==> src/rtl/hazard_scoreboard.sv <==
// rtl/hazard_scoreboard.sv - E/M/W hazard, forwarding and flush controller for the 5-stage core.
// Define HAZARD_PERF_CNT_EN to add saturating stall/flush performance counters.
module hazard_scoreboard #(
    parameter int REG_W   = 4,
    parameter int NUM_SRC = 3,
    parameter int PC_REG  = 15
) (
    input  logic                     clk,
    input  logic                     rst,
    input  logic                     dec_valid,
    input  logic [NUM_SRC*REG_W-1:0] dec_src,
    input  logic [NUM_SRC-1:0]       dec_src_used,
    input  logic [REG_W-1:0]         dec_dst,
    input  logic                     dec_reg_write,
    input  logic                     dec_mem_read,
    input  logic                     ex_branch_taken,
    output logic                     stall_f,
    output logic                     stall_d,
    output logic                     flush_d,
    output logic                     flush_e,
    output logic [2*NUM_SRC-1:0]     fwd_sel,
`ifdef HAZARD_PERF_CNT_EN
    output logic [31:0]              perf_stall_cnt,
    output logic [31:0]              perf_flush_cnt,
`endif
    output logic                     busy_pc
);

    localparam logic [REG_W-1:0] LP_PC = REG_W'(PC_REG);

    logic                     r_e_valid, r_e_reg_write, r_e_mem_read;
    logic [REG_W-1:0]         r_e_dst;
    logic [NUM_SRC*REG_W-1:0] r_e_src;
    logic [NUM_SRC-1:0]       r_e_src_used;
    logic                     r_m_valid, r_m_reg_write, r_m_mem_read;
    logic [REG_W-1:0]         r_m_dst;
    logic                     r_w_valid, r_w_reg_write;
    logic [REG_W-1:0]         r_w_dst;

    logic                     w_load_use;
    logic                     w_busy_pc;
    logic                     w_stall_f, w_stall_d, w_flush_d, w_flush_e;
    logic [2*NUM_SRC-1:0]     w_fwd_sel;
    logic [REG_W-1:0]         w_src;

    always_comb begin
        w_load_use = 1'b0;
        w_fwd_sel  = '0;
        w_src      = '0;
        w_busy_pc  = (r_e_valid && r_e_reg_write && r_e_dst == LP_PC) ||
                     (r_m_valid && r_m_reg_write && r_m_dst == LP_PC) ||
                     (r_w_valid && r_w_reg_write && r_w_dst == LP_PC);
        for (int i = 0; i < NUM_SRC; i++) begin
            w_src = dec_src[i*REG_W +: REG_W];
            if (dec_valid && dec_src_used[i] && w_src != LP_PC &&
                r_e_valid && r_e_mem_read && r_e_reg_write && w_src == r_e_dst)
                w_load_use = 1'b1;
        end
        // A matching load in M leaves the operand on the regfile path; the load-use stall keeps it unreachable.
        for (int i = 0; i < NUM_SRC; i++) begin
            w_src = r_e_src[i*REG_W +: REG_W];
            if (rst && r_e_valid && r_e_src_used[i] && w_src != LP_PC) begin
                if (r_m_valid && r_m_reg_write && r_m_dst == w_src)
                    w_fwd_sel[2*i +: 2] = r_m_mem_read ? 2'b00 : 2'b10;
                else if (r_w_valid && r_w_reg_write && r_w_dst == w_src)
                    w_fwd_sel[2*i +: 2] = 2'b01;
            end
        end
    end

    always_comb begin
        w_stall_f = 1'b0;
        w_stall_d = 1'b0;
        w_flush_d = 1'b0;
        w_flush_e = 1'b0;
        if (!rst) begin
            w_flush_d = 1'b1;
            w_flush_e = 1'b1;
        end else if (ex_branch_taken) begin
            w_flush_d = 1'b1;
            w_flush_e = 1'b1;
        end else begin
            w_stall_f = w_load_use || w_busy_pc;
            w_stall_d = w_load_use;
            w_flush_e = w_load_use;
            w_flush_d = w_busy_pc;
        end
    end

    assign stall_f = w_stall_f;
    assign stall_d = w_stall_d;
    assign flush_d = w_flush_d;
    assign flush_e = w_flush_e;
    assign fwd_sel = w_fwd_sel;
    assign busy_pc = rst && w_busy_pc;

    always_ff @(posedge clk) begin
        if (!rst) begin
            r_e_valid <= 1'b0;
            r_m_valid <= 1'b0;
            r_w_valid <= 1'b0;
        end else begin
            r_w_valid     <= r_m_valid;
            r_w_dst       <= r_m_dst;
            r_w_reg_write <= r_m_reg_write;
            r_m_valid     <= r_e_valid;
            r_m_dst       <= r_e_dst;
            r_m_reg_write <= r_e_reg_write;
            r_m_mem_read  <= r_e_mem_read;
            r_e_valid     <= dec_valid && !w_flush_e;
            r_e_dst       <= dec_dst;
            r_e_reg_write <= dec_reg_write;
            r_e_mem_read  <= dec_mem_read;
            r_e_src       <= dec_src;
            r_e_src_used  <= dec_src_used;
        end
    end

`ifdef HAZARD_PERF_CNT_EN
    logic [31:0] r_stall_cnt, r_flush_cnt;

    always_ff @(posedge clk) begin
        if (!rst) begin
            r_stall_cnt <= '0;
            r_flush_cnt <= '0;
        end else begin
            if (w_stall_f && r_stall_cnt != 32'hFFFF_FFFF)
                r_stall_cnt <= r_stall_cnt + 32'd1;
            if ((w_flush_d || w_flush_e) && r_flush_cnt != 32'hFFFF_FFFF)
                r_flush_cnt <= r_flush_cnt + 32'd1;
        end
    end

    assign perf_stall_cnt = r_stall_cnt;
    assign perf_flush_cnt = r_flush_cnt;
`endif

endmodule

==> config.mk <==
export PLATFORM = asap7
export DESIGN_NAME = hazard_scoreboard
export DESIGN_NICKNAME = d
export VERILOG_FILES = /design/src/rtl/hazard_scoreboard.sv
export SDC_FILE = /design/constraint.sdc
export NUM_CORES = 1
export LEC_CHECK = 0
export BUFFER_PORTS_ARGS = -buffer_cell BUFx2_ASAP7_75t_R
export CORE_ASPECT_RATIO = 1.1
export CORE_MARGIN = 0.75
export CORE_UTILIZATION = 45
export CORNER = BC
export CTS_CLUSTER_SIZE = 12
export DETAILED_ROUTE_END_ITERATION = 7
export PLACE_DENSITY_LB_ADDON = 0.1
export SETUP_SLACK_MARGIN = 2.0
export SKIP_LAST_GASP = 1
export SLEW_MARGIN = 20
export SYNTH_ARGS = -nofsm -noshare
export SYNTH_HDL_FRONTEND = slang
export SYNTH_SLANG_ARGS = --single-unit
==> constraint.sdc <==
# times in ps, capacitances in fF
create_clock -name clk -period 160 [get_ports clk]
set_clock_uncertainty 10 [all_clocks]
set_input_delay 0 -clock clk [delete_from_list [all_inputs] [get_ports clk]]
set_output_delay 0 -clock clk [all_outputs]
set_load 1 [all_outputs]
==> asap7_excerpts/config.mk <==
# Excerpt of asap7/config.mk
# The design's config.mk overrides what is set with ?=.
export DONT_USE_CELLS          = *x1p*_ASAP7* *xp*_ASAP7*
export DONT_USE_CELLS          += SDF* ICG*
export IO_PLACER_H             ?= M4
export IO_PLACER_V             ?= M5
export MIN_ROUTING_LAYER       ?= M2
export MIN_CLK_ROUTING_LAYER   ?= M4
export MAX_ROUTING_LAYER       ?= M7
==> asap7_excerpts/tech.lef <==
# Excerpt of asap7/lef/asap7_tech_1x_201209.lef
LAYER M2
  TYPE ROUTING ;
  DIRECTION HORIZONTAL ;
  WIDTH 0.018 ;
  PITCH 0.045 0.036 ;
END M2
LAYER M3
  TYPE ROUTING ;
  DIRECTION VERTICAL ;
  PITCH 0.036 ;
  WIDTH 0.018 ;
END M3
LAYER M4
  TYPE ROUTING ;
  DIRECTION HORIZONTAL ;
  PITCH 0.048 ;
  WIDTH 0.024 ;
END M4
LAYER M5
  TYPE ROUTING ;
  DIRECTION VERTICAL ;
  PITCH 0.048 ;
  WIDTH 0.024 ;
END M5
LAYER M6
  TYPE ROUTING ;
  DIRECTION HORIZONTAL ;
  PITCH 0.064 ;
  WIDTH 0.032 ;
END M6
LAYER M7
  TYPE ROUTING ;
  DIRECTION VERTICAL ;
  PITCH 0.064 ;
  WIDTH 0.032 ;
  TYPE ROUTING ;
  DIRECTION VERTICAL ;
END M7
# Excerpt of asap7/lef/asap7sc7p5t_28_R_1x_220121a.lef
SITE asap7sc7p5t
  CLASS CORE ;
  SIZE 0.054 BY 0.270 ;
END asap7sc7p5t
==> asap7_excerpts/setRC.tcl <==
# Excerpt of asap7/setRC.tcl
# kohm/um and fF/um, for estimates until the routed wires are extracted.
set_layer_rc -layer M2 -resistance 4.62311E-02 -capacitance 1.84542E-01
set_layer_rc -layer M3 -resistance 3.63251E-02 -capacitance 1.53955E-01
set_layer_rc -layer M4 -resistance 2.03083E-02 -capacitance 1.89434E-01
set_layer_rc -layer M5 -resistance 1.93005E-02 -capacitance 1.71593E-01
set_layer_rc -layer M6 -resistance 1.18619E-02 -capacitance 1.76146E-01
set_layer_rc -layer M7 -resistance 1.25311E-02 -capacitance 1.47030E-01
set_wire_rc -signal -resistance 3.23151E-02 -capacitance 1.73323E-01
set_wire_rc -clock -resistance 5.13971E-02 -capacitance 1.44549E-01
==> asap7_excerpts/cells.lib <==
/* Excerpt of the cell library that the flow read, with its values unchanged. It holds, for a
   selection of cell families, the type with the most total area after synthesis of the first run.
   It also covers part of the worst setup path after layout of the first run. Delay tables are given
   for some arcs of that path, cut to the rows and columns near its slews and loads. Of an arc's
   conditions, only those that set its delay on the path are kept. Further tables are examples, with
   their first few index points only. All files have the units and conditions of the first.
   Everything else is left out. */
/* asap7/lib/NLDM/asap7sc7p5t_AO_RVT_FF_nldm_211120.lib.gz */
library (asap7sc7p5t_AO_RVT_FF_nldm_211120) {
  delay_model : table_lookup;
  capacitive_load_unit (1,ff);
  leakage_power_unit : "1pW";
  time_unit : "1ps";
  voltage_unit : "1V";
  input_threshold_pct_fall : 50;
  input_threshold_pct_rise : 50;
  nom_temperature : 0;
  nom_voltage : 0.77;
  output_threshold_pct_fall : 50;
  output_threshold_pct_rise : 50;
  slew_lower_threshold_pct_fall : 10;
  slew_lower_threshold_pct_rise : 10;
  slew_upper_threshold_pct_fall : 90;
  slew_upper_threshold_pct_rise : 90;
  operating_conditions (PVT_0P77V_0C) {
    process : 1;
    temperature : 0;
    voltage : 0.77;
  }
  cell (AO21x1_ASAP7_75t_R) {
    area : 0.08748;
    leakage_power () {
      value : 82.0151;
    }
    pin (Y) {
      direction : output;
      function : "(A1 * A2) + (B)";
      max_capacitance : 46.08;
    }
    pin (A1) {
      direction : input;
      capacitance : 0.620008;
    }
    pin (A2) {
      direction : input;
      capacitance : 0.634173;
    }
    pin (B) {
      direction : input;
      capacitance : 0.634463;
    }
  }
}
/* asap7/lib/NLDM/asap7sc7p5t_INVBUF_RVT_FF_nldm_220122.lib.gz */
library (asap7sc7p5t_INVBUF_RVT_FF_nldm_211120) {
  lu_table_template (delay_template_7x7_x1) {
    variable_1 : input_net_transition;
    variable_2 : total_output_net_capacitance;
  }
  cell (BUFx2_ASAP7_75t_R) {
    area : 0.0729;
    pin (Y) {
      direction : output;
      function : "A";
      max_capacitance : 92.16;
      timing () {
        related_pin : "A";
        timing_sense : positive_unate;
        timing_type : combinational;
        cell_fall (delay_template_7x7_x1) {
          index_1 ("5, 10, 20");
          index_2 ("1.44, 2.88, 5.76");
          values ( \
            "13.3951, 15.6055, 19.421", \
            "15.033, 17.2451, 21.0313", \
            "18.1586, 20.3794, 24.1683" \
          );
        }
      }
    }
    pin (A) {
      direction : input;
      capacitance : 0.577042;
    }
  }
}
/* asap7/lib/NLDM/asap7sc7p5t_OA_RVT_FF_nldm_211120.lib.gz */
library (asap7sc7p5t_OA_RVT_FF_nldm_211120) {
  lu_table_template (delay_template_7x7_x1) {
    variable_1 : input_net_transition;
    variable_2 : total_output_net_capacitance;
  }
  cell (OA211x2_ASAP7_75t_R) {
    area : 0.11664;
    pin (Y) {
      direction : output;
      function : "(A1 * B * C) + (A2 * B * C)";
      max_capacitance : 92.16;
      timing () {
        related_pin : "B";
        timing_sense : positive_unate;
        timing_type : combinational;
        when : "(A1 * A2 * C)";
        cell_fall (delay_template_7x7_x1) {
          index_1 ("5, 10");
          index_2 ("1.44, 2.88");
          values ( \
            "25.5709, 28.4498", \
            "27.1545, 30.0301" \
          );
        }
      }
    }
    pin (A1) {
      direction : input;
      capacitance : 0.541166;
    }
    pin (A2) {
      direction : input;
      capacitance : 0.570419;
    }
    pin (B) {
      direction : input;
      capacitance : 0.437017;
    }
    pin (C) {
      direction : input;
      capacitance : 0.447261;
    }
  }
}
/* asap7/lib/NLDM/asap7sc7p5t_SIMPLE_RVT_FF_nldm_211120.lib.gz */
library (asap7sc7p5t_SIMPLE_RVT_FF_nldm_250407) {
  lu_table_template (delay_template_7x7) {
    variable_1 : input_net_transition;
    variable_2 : total_output_net_capacitance;
  }
  cell (AND3x1_ASAP7_75t_R) {
    area : 0.08748;
    pin (Y) {
      direction : output;
      function : "(A * B * C)";
      max_capacitance : 46.08;
      timing () {
        related_pin : "C";
        timing_sense : positive_unate;
        timing_type : combinational;
        cell_fall (delay_template_7x7) {
          index_1 ("5, 10, 20");
          index_2 ("0.72, 1.44");
          values ( \
            "11.4215, 13.3751", \
            "13.1027, 15.0537", \
            "15.9746, 17.9579" \
          );
        }
      }
    }
    pin (A) {
      direction : input;
      capacitance : 0.653322;
    }
    pin (B) {
      direction : input;
      capacitance : 0.612447;
    }
    pin (C) {
      direction : input;
      capacitance : 0.645417;
    }
  }
  cell (NOR2x1_ASAP7_75t_R) {
    area : 0.08748;
    cell_leakage_power : 45.8729;
    leakage_power () {
      value : 45.8729;
    }
    pin (Y) {
      direction : output;
      function : "(!A * !B)";
      max_capacitance : 46.08;
    }
    pin (A) {
      direction : input;
      capacitance : 1.08944;
    }
    pin (B) {
      direction : input;
      capacitance : 1.10419;
    }
  }
  cell (OR3x2_ASAP7_75t_R) {
    area : 0.10206;
    pin (Y) {
      direction : output;
      function : "(A) + (B) + (C)";
      max_capacitance : 92.16;
      timing () {
        related_pin : "A";
        timing_sense : positive_unate;
        timing_type : combinational;
        cell_fall (delay_template_7x7) {
          index_1 ("5, 10");
          index_2 ("1.44, 2.88");
          values ( \
            "22.7368, 25.6574", \
            "23.9562, 26.8677" \
          );
        }
      }
    }
    pin (A) {
      direction : input;
      capacitance : 0.654571;
    }
    pin (B) {
      direction : input;
      capacitance : 0.613134;
    }
    pin (C) {
      direction : input;
      capacitance : 0.643408;
    }
  }
  cell (XOR2x2_ASAP7_75t_R) {
    area : 0.16038;
    cell_leakage_power : 157.72;
    leakage_power () {
      value : 157.72;
    }
    pin (Y) {
      direction : output;
      function : "(A * !B) + (!A * B)";
      max_capacitance : 92.16;
    }
    pin (A) {
      direction : input;
      capacitance : 0.995826;
    }
    pin (B) {
      direction : input;
      capacitance : 1.08174;
    }
  }
}
/* asap7/lib/NLDM/asap7sc7p5t_SEQ_RVT_FF_nldm_220123.lib */
library (asap7sc7p5t_SEQ_RVT_FF_nldm_220123) {
  lu_table_template (delay_template_7x7) {
    variable_1 : input_net_transition;
    variable_2 : total_output_net_capacitance;
  }
  power_lut_template (passive_power_template_7x1) {
    variable_1 : input_transition_time;
  }
  cell (DFFHQNx1_ASAP7_75t_R) {
    area : 0.2916;
    leakage_power () {
      value : 150.698;
    }
    pin (QN) {
      direction : output;
      function : "IQN";
      max_capacitance : 46.08;
    }
    pin (CLK) {
      direction : input;
      capacitance : 0.52201;
      internal_power () {
        when : "(!D * !QN)";
        fall_power (passive_power_template_7x1) {
          index_1 ("5, 10");
          values ( \
            "0.729938, 0.724046" \
          );
        }
      }
    }
    pin (D) {
      direction : input;
      capacitance : 0.62135;
    }
    ff (IQN,IQNN) {
      clocked_on : "CLK";
      next_state : "!D";
    }
  }
  cell (DFFHQNx2_ASAP7_75t_R) {
    area : 0.30618;
    pin (QN) {
      direction : output;
      function : "IQN";
      max_capacitance : 92.16;
      timing () {
        related_pin : "CLK";
        timing_sense : non_unate;
        timing_type : rising_edge;
        cell_fall (delay_template_7x7) {
          index_1 ("20, 40, 80");
          index_2 ("1.44, 2.88, 5.76");
          values ( \
            "44.188, 48.2708, 54.794", \
            "48.1432, 52.2227, 58.7419", \
            "53.3144, 57.3981, 63.9267" \
          );
        }
      }
    }
    pin (CLK) {
      direction : input;
      capacitance : 0.521959;
    }
    pin (D) {
      direction : input;
      capacitance : 0.621553;
    }
    ff (IQN,IQNN) {
      clocked_on : "CLK";
      next_state : "!D";
    }
  }
}
# Cells and area after synthesis of the first run, for the excerpt's cell types

Instances and area:

| library cell     | count | area of all instances (µm²) |
|---|---|---|
| DFFHQNx1         | 35    | 10.206 |
| XOR2x2           | 17    | 2.726 |
| NOR2x1           | 24    | 2.100 |
| AO21x1           | 21    | 1.837 |
| BUFx2            | 8     | 0.583 |
| AND3x1           | 5     | 0.437 |
| OR3x2            | 2     | 0.204 |
| OA211x2          | 1     | 0.117 |
| other types (21) | 103   | 10.687 |
| all cells        | 216   | 28.898 |

# Slew, load and delay along the final worst setup path of the first run

Extracted parasitics: loads include the wires, and delays are computed at the effective capacitance, not at the whole load.

Path type: register to output
Clock arrival at the launching flip-flop: 36.8 ps

Arc by arc:

| library cell | arc     | edges      | input wire delay (ps) | slew at the input (ps) | fanout | load (fF) | cell delay (ps) |
|---|---|---|---|---|---|---|---|
| DFFHQNx2     | CLK->QN | rise->fall | 0.0                   | 21.9                   | 5      | 5.76      | 54.9 |
| OA22x2       | B1->Y   | fall->fall | 0.6                   | 29.1                   | 1      | 0.47      | 22.5 |
| OA211x2      | B->Y    | fall->fall | 0.0                   | 6.6                    | 1      | 0.75      | 24.7 |
| AND3x1       | C->Y    | fall->fall | 0.1                   | 9.4                    | 2      | 1.44      | 14.8 |
| OR3x2        | A->Y    | fall->fall | 0.1                   | 9.7                    | 3      | 2.36      | 25.6 |
| OR3x2        | B->Y    | fall->fall | 0.4                   | 12.9                   | 1      | 0.74      | 24.2 |
| BUFx2        | A->Y    | fall->fall | 0.1                   | 8.9                    | 1      | 1.22      | 14.3 |

Arrival time: 219.1 ps
Data required time: 150.0 ps
Slack: -69.1 ps

==> summary.txt, run 1 <==
Timing
  – Fmax: 4360 MHz
  – Relative slew slack: 79.9%
  – Min Tclk post-route: 229 ps
  – RSZ-0062 raised after global routing: yes
  – Final period utilization: 143%
  – Setup violations, final: 12
  – Hold Violations, Final: 0
  – Setup TNS: -580 ps
  – Worst slew pin tran: 64.5 ps
  – Max Transition Viols Final: 0
  – Final setup margin: -69.1 ps

Flow run
  – Max-Cap Viols: 0

Hold path
  – Worst min-delay path class: input pin to register
  – Hold Crit Start: dec_src[5]
  – Hold path cells: 5
  – Worst Hold Path EP: r_e_src[5]$_DFFE_PP_

Logic synthesis
  – Area contributors post-synth: DFFHQNx1, XOR2x2, NOR2x1, XNOR2x2, AO21x1
  – Cell area after synthesis: 28.9 um^2
  – Synth unique cells: 29
  – Complex-gate fraction of the synthesized area: 12.3%
  – Biggest area consumer among synthesized cells: DFFHQNx1
  – YS warnings: 1
  – Synth Instances: 216
  – Top-area cell type share of the netlist area: 35.3%
  – Largest family of logic cells by synthesized area: simple AND/OR/NAND/NOR gates
  – Post-synthesis register bit count: 35
  – Syn avg cell area: 0.134 um^2
  – Simple-Gate Fraction of Synth Area: 28.0%
  – Adder-Cell Fraction of Synth Area: 0%
  – XOR/XNOR Fraction of Synth Area: 18.5%
  – Sequential fraction of the synthesis area: 35.3%
  – Syn nets: 241

Global route
  – Vias in the first global route: 2296
  – Tot GR Track Use: 8.62%
  – GRT overflow: 0
  – First-pass GRT wire length: 1.01 mm
  – Largest net degree at the start of global routing: 51

Clocking
  – Clk slew on worst S/H paths: 22 ps
  – TritonCTS Buffers: 5
  – Root Buffer: BUFx2
  – TritonCTS Sinks: 35
  – Clock Path Buffers: 2
  – CTS tree: built
  – H-tree Lvls: 2
  – Skew-Pair Late Insertion Delay: 38 ps

Worst setup path
  – Worst Path Max Fanout: 5
  – CP Capture Type: output port
  – Worst EP required: 150 ps
  – RR Endpoint: r_e_valid$_SDFF_PN0_
  – WP data arrival: 219 ps
  – Critical R2R Launch: r_e_dst[0]$_DFFE_PP_
  – R2R Setup Slk: -21 ps
  – Setup crit start kind: register
  – Setup CP Type: register to output port
  – Worst reg2reg path depth: 6

Finish
  – Commonest non-fill, non-tap cell in the layout: BUFx2
  – P&R area growth vs syn: 42.3%
  – Share of cells above drive strength 1: 58.8%
  – Multi-input combinational cell area: 17.0 um^2
  – Register Area: 10.2 um^2
  – Nets@finish: 377
  – Util after Layout: 66.7%
  – Antenna fix cells: 0
  – Most frequent cells in the layout: BUFx2, BUFx3, DFFHQNx1
  – Fillers: 358

Pwr
  – Total power draw: 0.000861 W
  – Maximum VDD drop: 0.00465 V
  – P_leak: 26.6 nW
  – Power Density: 20900 mW/mm^2

Routing
  – Routed WL per cell: 1.45 um
  – Post-route antenna net violation count: 0
  – Initial DRC Count: 41
  – Wirelength, routed: 599 um
  – Via count: 2290
  – Drt pass-1 iters: 3
  – DRC viols: 0
  – Routed vias/inst: 5.56

Floorplanning
  – Core ar.: 61.7 um^2
  – Die area: 90.5 um^2
  – Cell row count: 30
  – Initial cell density of the core: 46.9%
  – Chip height: 9.90 um
  – I/O pin count: 36
  – Die Wd: 9.14 um

Run status
  – Status: finished with violations
  – Failing checks: setup timing

Placed design
  – GPL Wtd Cong: 0.553
  – I/O Buffers: 35
  – DP Wirelength: 423 um
[kinds of logic after synthesis]
logic type | Yosys count
AO/OA/AOI/OAI | 37
XOR/XNOR | 33
buffers and inverters | 27
flip-flops | 35
AND/OR/NAND/NOR | 84
[cells in the mapped netlist]
library cell  count
DFFHQNx1         35
AND3x1            5
XNOR2x2          12
AND2x2            6
AO21x1           21
AOI21x1           1
AND3x2            1
INVx1            15
NOR2x1           24
AND5x2            1
AND5x1            3
NAND2x1          16
NAND3x1           1
OR4x2             1
OR2x2             1
XOR2x1            4
BUFx6f            2
OA22x2            1
OR3x2             2
OR5x1             4
OR3x1             6
INVx2             1
OR4x1             5
OA211x2           1
BUFx4f            1
AND4x1            8
OA21x2           13
XOR2x2           17
BUFx2             8
[worst max path at each step]
stage / cells past startpoint / startpoint / end / slack (ps)
2_1_floorplan: 6 / r_e_dst[0]$_DFFE_PP_ / flush_e / -10
3_3_place_gp: 6 / r_e_dst[0]$_DFFE_PP_ / flush_e / -28
3_5_place_dp: 6 / r_e_dst[0]$_DFFE_PP_ / flush_e / -30
4_1_cts: 6 / r_e_dst[0]$_DFFE_PP_ / flush_e / -70
5_1_grt: 6 / r_e_dst[0]$_DFFE_PP_ / flush_e / -77
6_report: 6 / r_e_dst[0]$_DFFE_PP_ / flush_e / -69
[what timing repair did]
item | 4_1_cts | 5_1_grt
endpoints found under the hold margin | 29 | 0
setup endpoints to repair | 12 | 12
cloned | 0 | 0
hold buffers | 73 | 0
gates resized for setup | 8 | 0
setup buffers | 2 | 0
pin swaps | 8 | 5
[critical path, cell delays in order (launching register included)]
cell      delay (ps)
DFFHQNx2          55
OA22x2            22
OA211x2           25
AND3x1            15
OR3x2             26
OR3x2             24
BUFx2             14
[sequential cells by signal, indices dropped and copies added, names as in the netlist, 3 cells and up]
signal,count
r_e_dst,4
r_e_src,12
r_e_src_used,3
r_m_dst,4
r_w_dst,4
[area by class of cell]
cell class / instances / area share [%]
tap: 60 / 4.26
multi-input combinational: 154 / 41.5
timing repair buffer: 140 / 26.4
inverter: 16 / 1.74
sequential: 35 / 24.9
clock buffer: 7 / 1.24
[power by group]
part / internal, W / total (W) / switching (W)
clock: 0.0000582 / 0.000163 / 0.000105
sequential: 0.000364 / 0.000404 / 0.0000397
combinational: 0.000196 / 0.000294 / 0.0000985
[through the flow]
step                hold WS, ps  area [um^2]  worst slack (ps)  cells
floorplan                 -7.04         28.9             -9.70    216
global placement           4.45         34.9             -28.0    330
detailed placement         4.65         34.9             -29.6    330
CTS                       0.325         41.1             -69.7    412
global route              0.783         41.1             -76.7    412
finish                     2.18         41.1             -69.1    412
[layer usage]
metal / track usage, % / routed length, um / vias to the layer above
M7: 0 / 0 / -
M6: 0 / 0 / 0
M5: 1.98 / 13 / 0
M4: 2.43 / 35 / 20
M3: 19.4 / 317 / 88
M2: 17.5 / 232 / 1191
M1: - / - / 991
Note: power is estimated with default switching activity, not from simulation.
==> run 2, diff against run 1 <==
--- a/config.mk
+++ b/config.mk
@@ -6,7 +6,7 @@
 export NUM_CORES = 1
 export LEC_CHECK = 0
 export BUFFER_PORTS_ARGS = -buffer_cell BUFx2_ASAP7_75t_R
-export CORE_ASPECT_RATIO = 1.1
+export CORE_ASPECT_RATIO = 0.8
 export CORE_MARGIN = 0.75
 export CORE_UTILIZATION = 45
 export CORNER = BC
==> run 2 against run 1 <==
The flow still finishes with violations (setup timing). Non-clock buffer count is 23 higher. Total power grew 9.5%. Combinational power up 11%. Critical path depth unchanged. Global-route usage increased by 0.41 points. First-iteration DRC count shrank 54%. Sequential power is essentially flat. Register-to-register slack improved by 2 ps. Worst setup slack improved by 1.0 ps. Cell count increased by 3.9%. Critical endpoint unchanged. Largest power group unchanged.
==> summary.txt, run 2 (same netlist as run 1, synthesis figures left out) <==
Run status
  – Status: finished with violations
  – Failing checks: setup timing

Finish
  – P&R area growth vs syn: 50.6%
  – Final Non-Filler Cells: 428
  – Commonest non-fill, non-tap cell in the layout: BUFx2
  – Register Area: 10.4 um^2
  – Nets@finish: 400
  – Top reg by flops: r_e_src
  – Max reg flops: 12
  – Share of cells above drive strength 1: 64.1%
  – Most frequent cells in the layout: BUFx2, BUFx3, DFFHQNx1
  – Util after Layout: 69.6%
  – Multi-input combinational cell area: 17.3 um^2
  – Antenna fix cells: 0
  – Fillers: 319

Routing
  – Routed vias/inst: 5.71
  – Initial DRC Count: 19
  – M2 Routed Length: 275 um
  – Drt pass-1 iters: 2
  – Wirelength, routed: 646 um
  – WL M4: 41 um
  – M3 routed WL: 314 um
  – Post-route antenna net violation count: 0
  – Via count: 2442
  – Top layer in use: M5
  – DRC viols: 0
  – Routed WL per cell: 1.51 um

Clocking
  – TritonCTS Sinks: 35
  – Clk slew on worst S/H paths: 24 ps
  – CTS tree: built
  – H-tree Lvls: 2
  – TritonCTS Buffers: 5
  – Clock Path Buffers: 2
  – Skew-Pair Late Insertion Delay: 38 ps
  – Root Buffer: BUFx2

Worst setup path
  – Setup crit start kind: register
  – WP data arrival: 218 ps
  – Setup CP Type: register to output port
  – CP Capture Type: output port
  – Worst EP required: 150 ps
  – Worst Path Max Fanout: 5

Placed design
  – GPL Wtd Cong: 0.545
  – Pre-CTS setup slack: -29.3 ps
  – I/O Buffers: 35
  – Placed instance count: 327
  – DP Wirelength: 434 um

Hold path
  – Worst min-delay path class: input pin to register

Timing
  – Final setup margin: -68.1 ps
  – Setup violations, final: 12
  – Min Tclk post-route: 228 ps
  – Fmax: 4380 MHz
  – Hold Violations, Final: 0
  – Final period utilization: 143%
  – Setup TNS: -551 ps
  – Worst hold slack: 2.99 ps
  – Max Transition Viols Final: 0
  – Worst slew pin tran: 70.4 ps
  – Relative slew slack: 78.0%
  – RSZ-0062 raised after global routing: yes

Pwr
  – Power Density: 21700 mW/mm^2
  – P_leak: 29.0 nW
  – Maximum VDD drop: 0.00592 V

Floorplanning
  – Chip height: 8.67 um
  – Initial cell density of the core: 46.2%
  – I/O pin count: 36
  – Core ar.: 62.5 um^2
  – Die area: 90.6 um^2
  – Die Wd: 10.5 um
  – Cell row count: 26

Global route
  – First-pass GRT wire length: 1.04 mm
  – Largest net degree at the start of global routing: 51
  – Tot GR Track Use: 9.02%
  – Vias in the first global route: 2392
  – GRT overflow: 0

Flow run
  – Max-Cap Viols: 0
## run 2: cell types whose count changed in the layout (fill, tap and decap cells not counted)
| cell | before | now |
|---|---|---|
| DFFHQNx1 | 32 | 25 |
| NAND2x2 | 0 | 1 |
| NAND2x1 | 16 | 15 |
| BUFx12 | 0 | 1 |
| AND3x4 | 0 | 1 |
| NOR2x1 | 24 | 23 |
| NOR2x2 | 0 | 1 |
| BUFx6f | 2 | 3 |
| BUFx3 | 34 | 56 |
| DFFHQNx2 | 3 | 10 |
| AND3x1 | 5 | 4 |
## run 2: per-layer routing
metal / up-vias / global-route usage (%)
M7: - / 0
M6: 0 / 0
M5: 0 / 1.81
M4: 20 / 2.93
M3: 92 / 18.0
M2: 1293 / 20.9
M1: 1037 / -
## run 2: cell type report
| type | count | share of cell area (%) |
|---|---|---|
| timing repair buffer | 163 | 29.7 |
| inverter | 16 | 1.64 |
| tap | 52 | 3.48 |
| clock buffer | 8 | 1.71 |
| multi-input combinational | 154 | 39.7 |
| sequential | 35 | 23.8 |
## run 2: critical path, stage by stage (launching register included)
cell	delay, ps
DFFHQNx2	55
OA22x2	23
OA211x2	25
AND3x1	15
OR3x2	26
OR3x2	24
BUFx3	13
## run 2: power by group
part / switching [W] / internal (W) / total (W)
Combinational: 0.000109 / 0.000218 / 0.000327
Sequential: 0.0000382 / 0.000366 / 0.000404
Clock: 0.000112 / 0.000100 / 0.000212
Total: 0.000259 / 0.000684 / 0.000943
## run 2: timing repair
action / 4_1_cts / 5_1_grt
gates resized for setup: 10 / 13
pin swaps: 5 / 14
endpoints found under the hold margin: 29 / 0
setup buffers: 10 / 7
hold buffers: 77 / 0
setup endpoints to repair: 12 / 12
## run 2: path summary, 6_finish.rpt
kind                              from                        end  slack (ps)  cells after the start
min                         dec_src[3]       r_e_src[3]$_DFFE_PP_           3                      5
max               r_e_dst[0]$_DFFE_PP_                    flush_e         -68                      6
max reg2reg       r_e_dst[0]$_DFFE_PP_       r_e_valid$_SDFF_PN0_         -19                      6
min reg2reg  r_e_src_used[2]$_DFFE_PP_  r_e_src_used[2]$_DFFE_PP_          36                      2
## run 2: metrics by stage
stage          area [um^2]  power [W]
3_5_place_dp          35.1   0.000668
6_report              43.5   0.000943
5_1_grt               43.5   0.000971
2_1_floorplan         28.9   0.000601
4_1_cts               42.5   0.000931
3_3_place_gp          35.1   0.000667
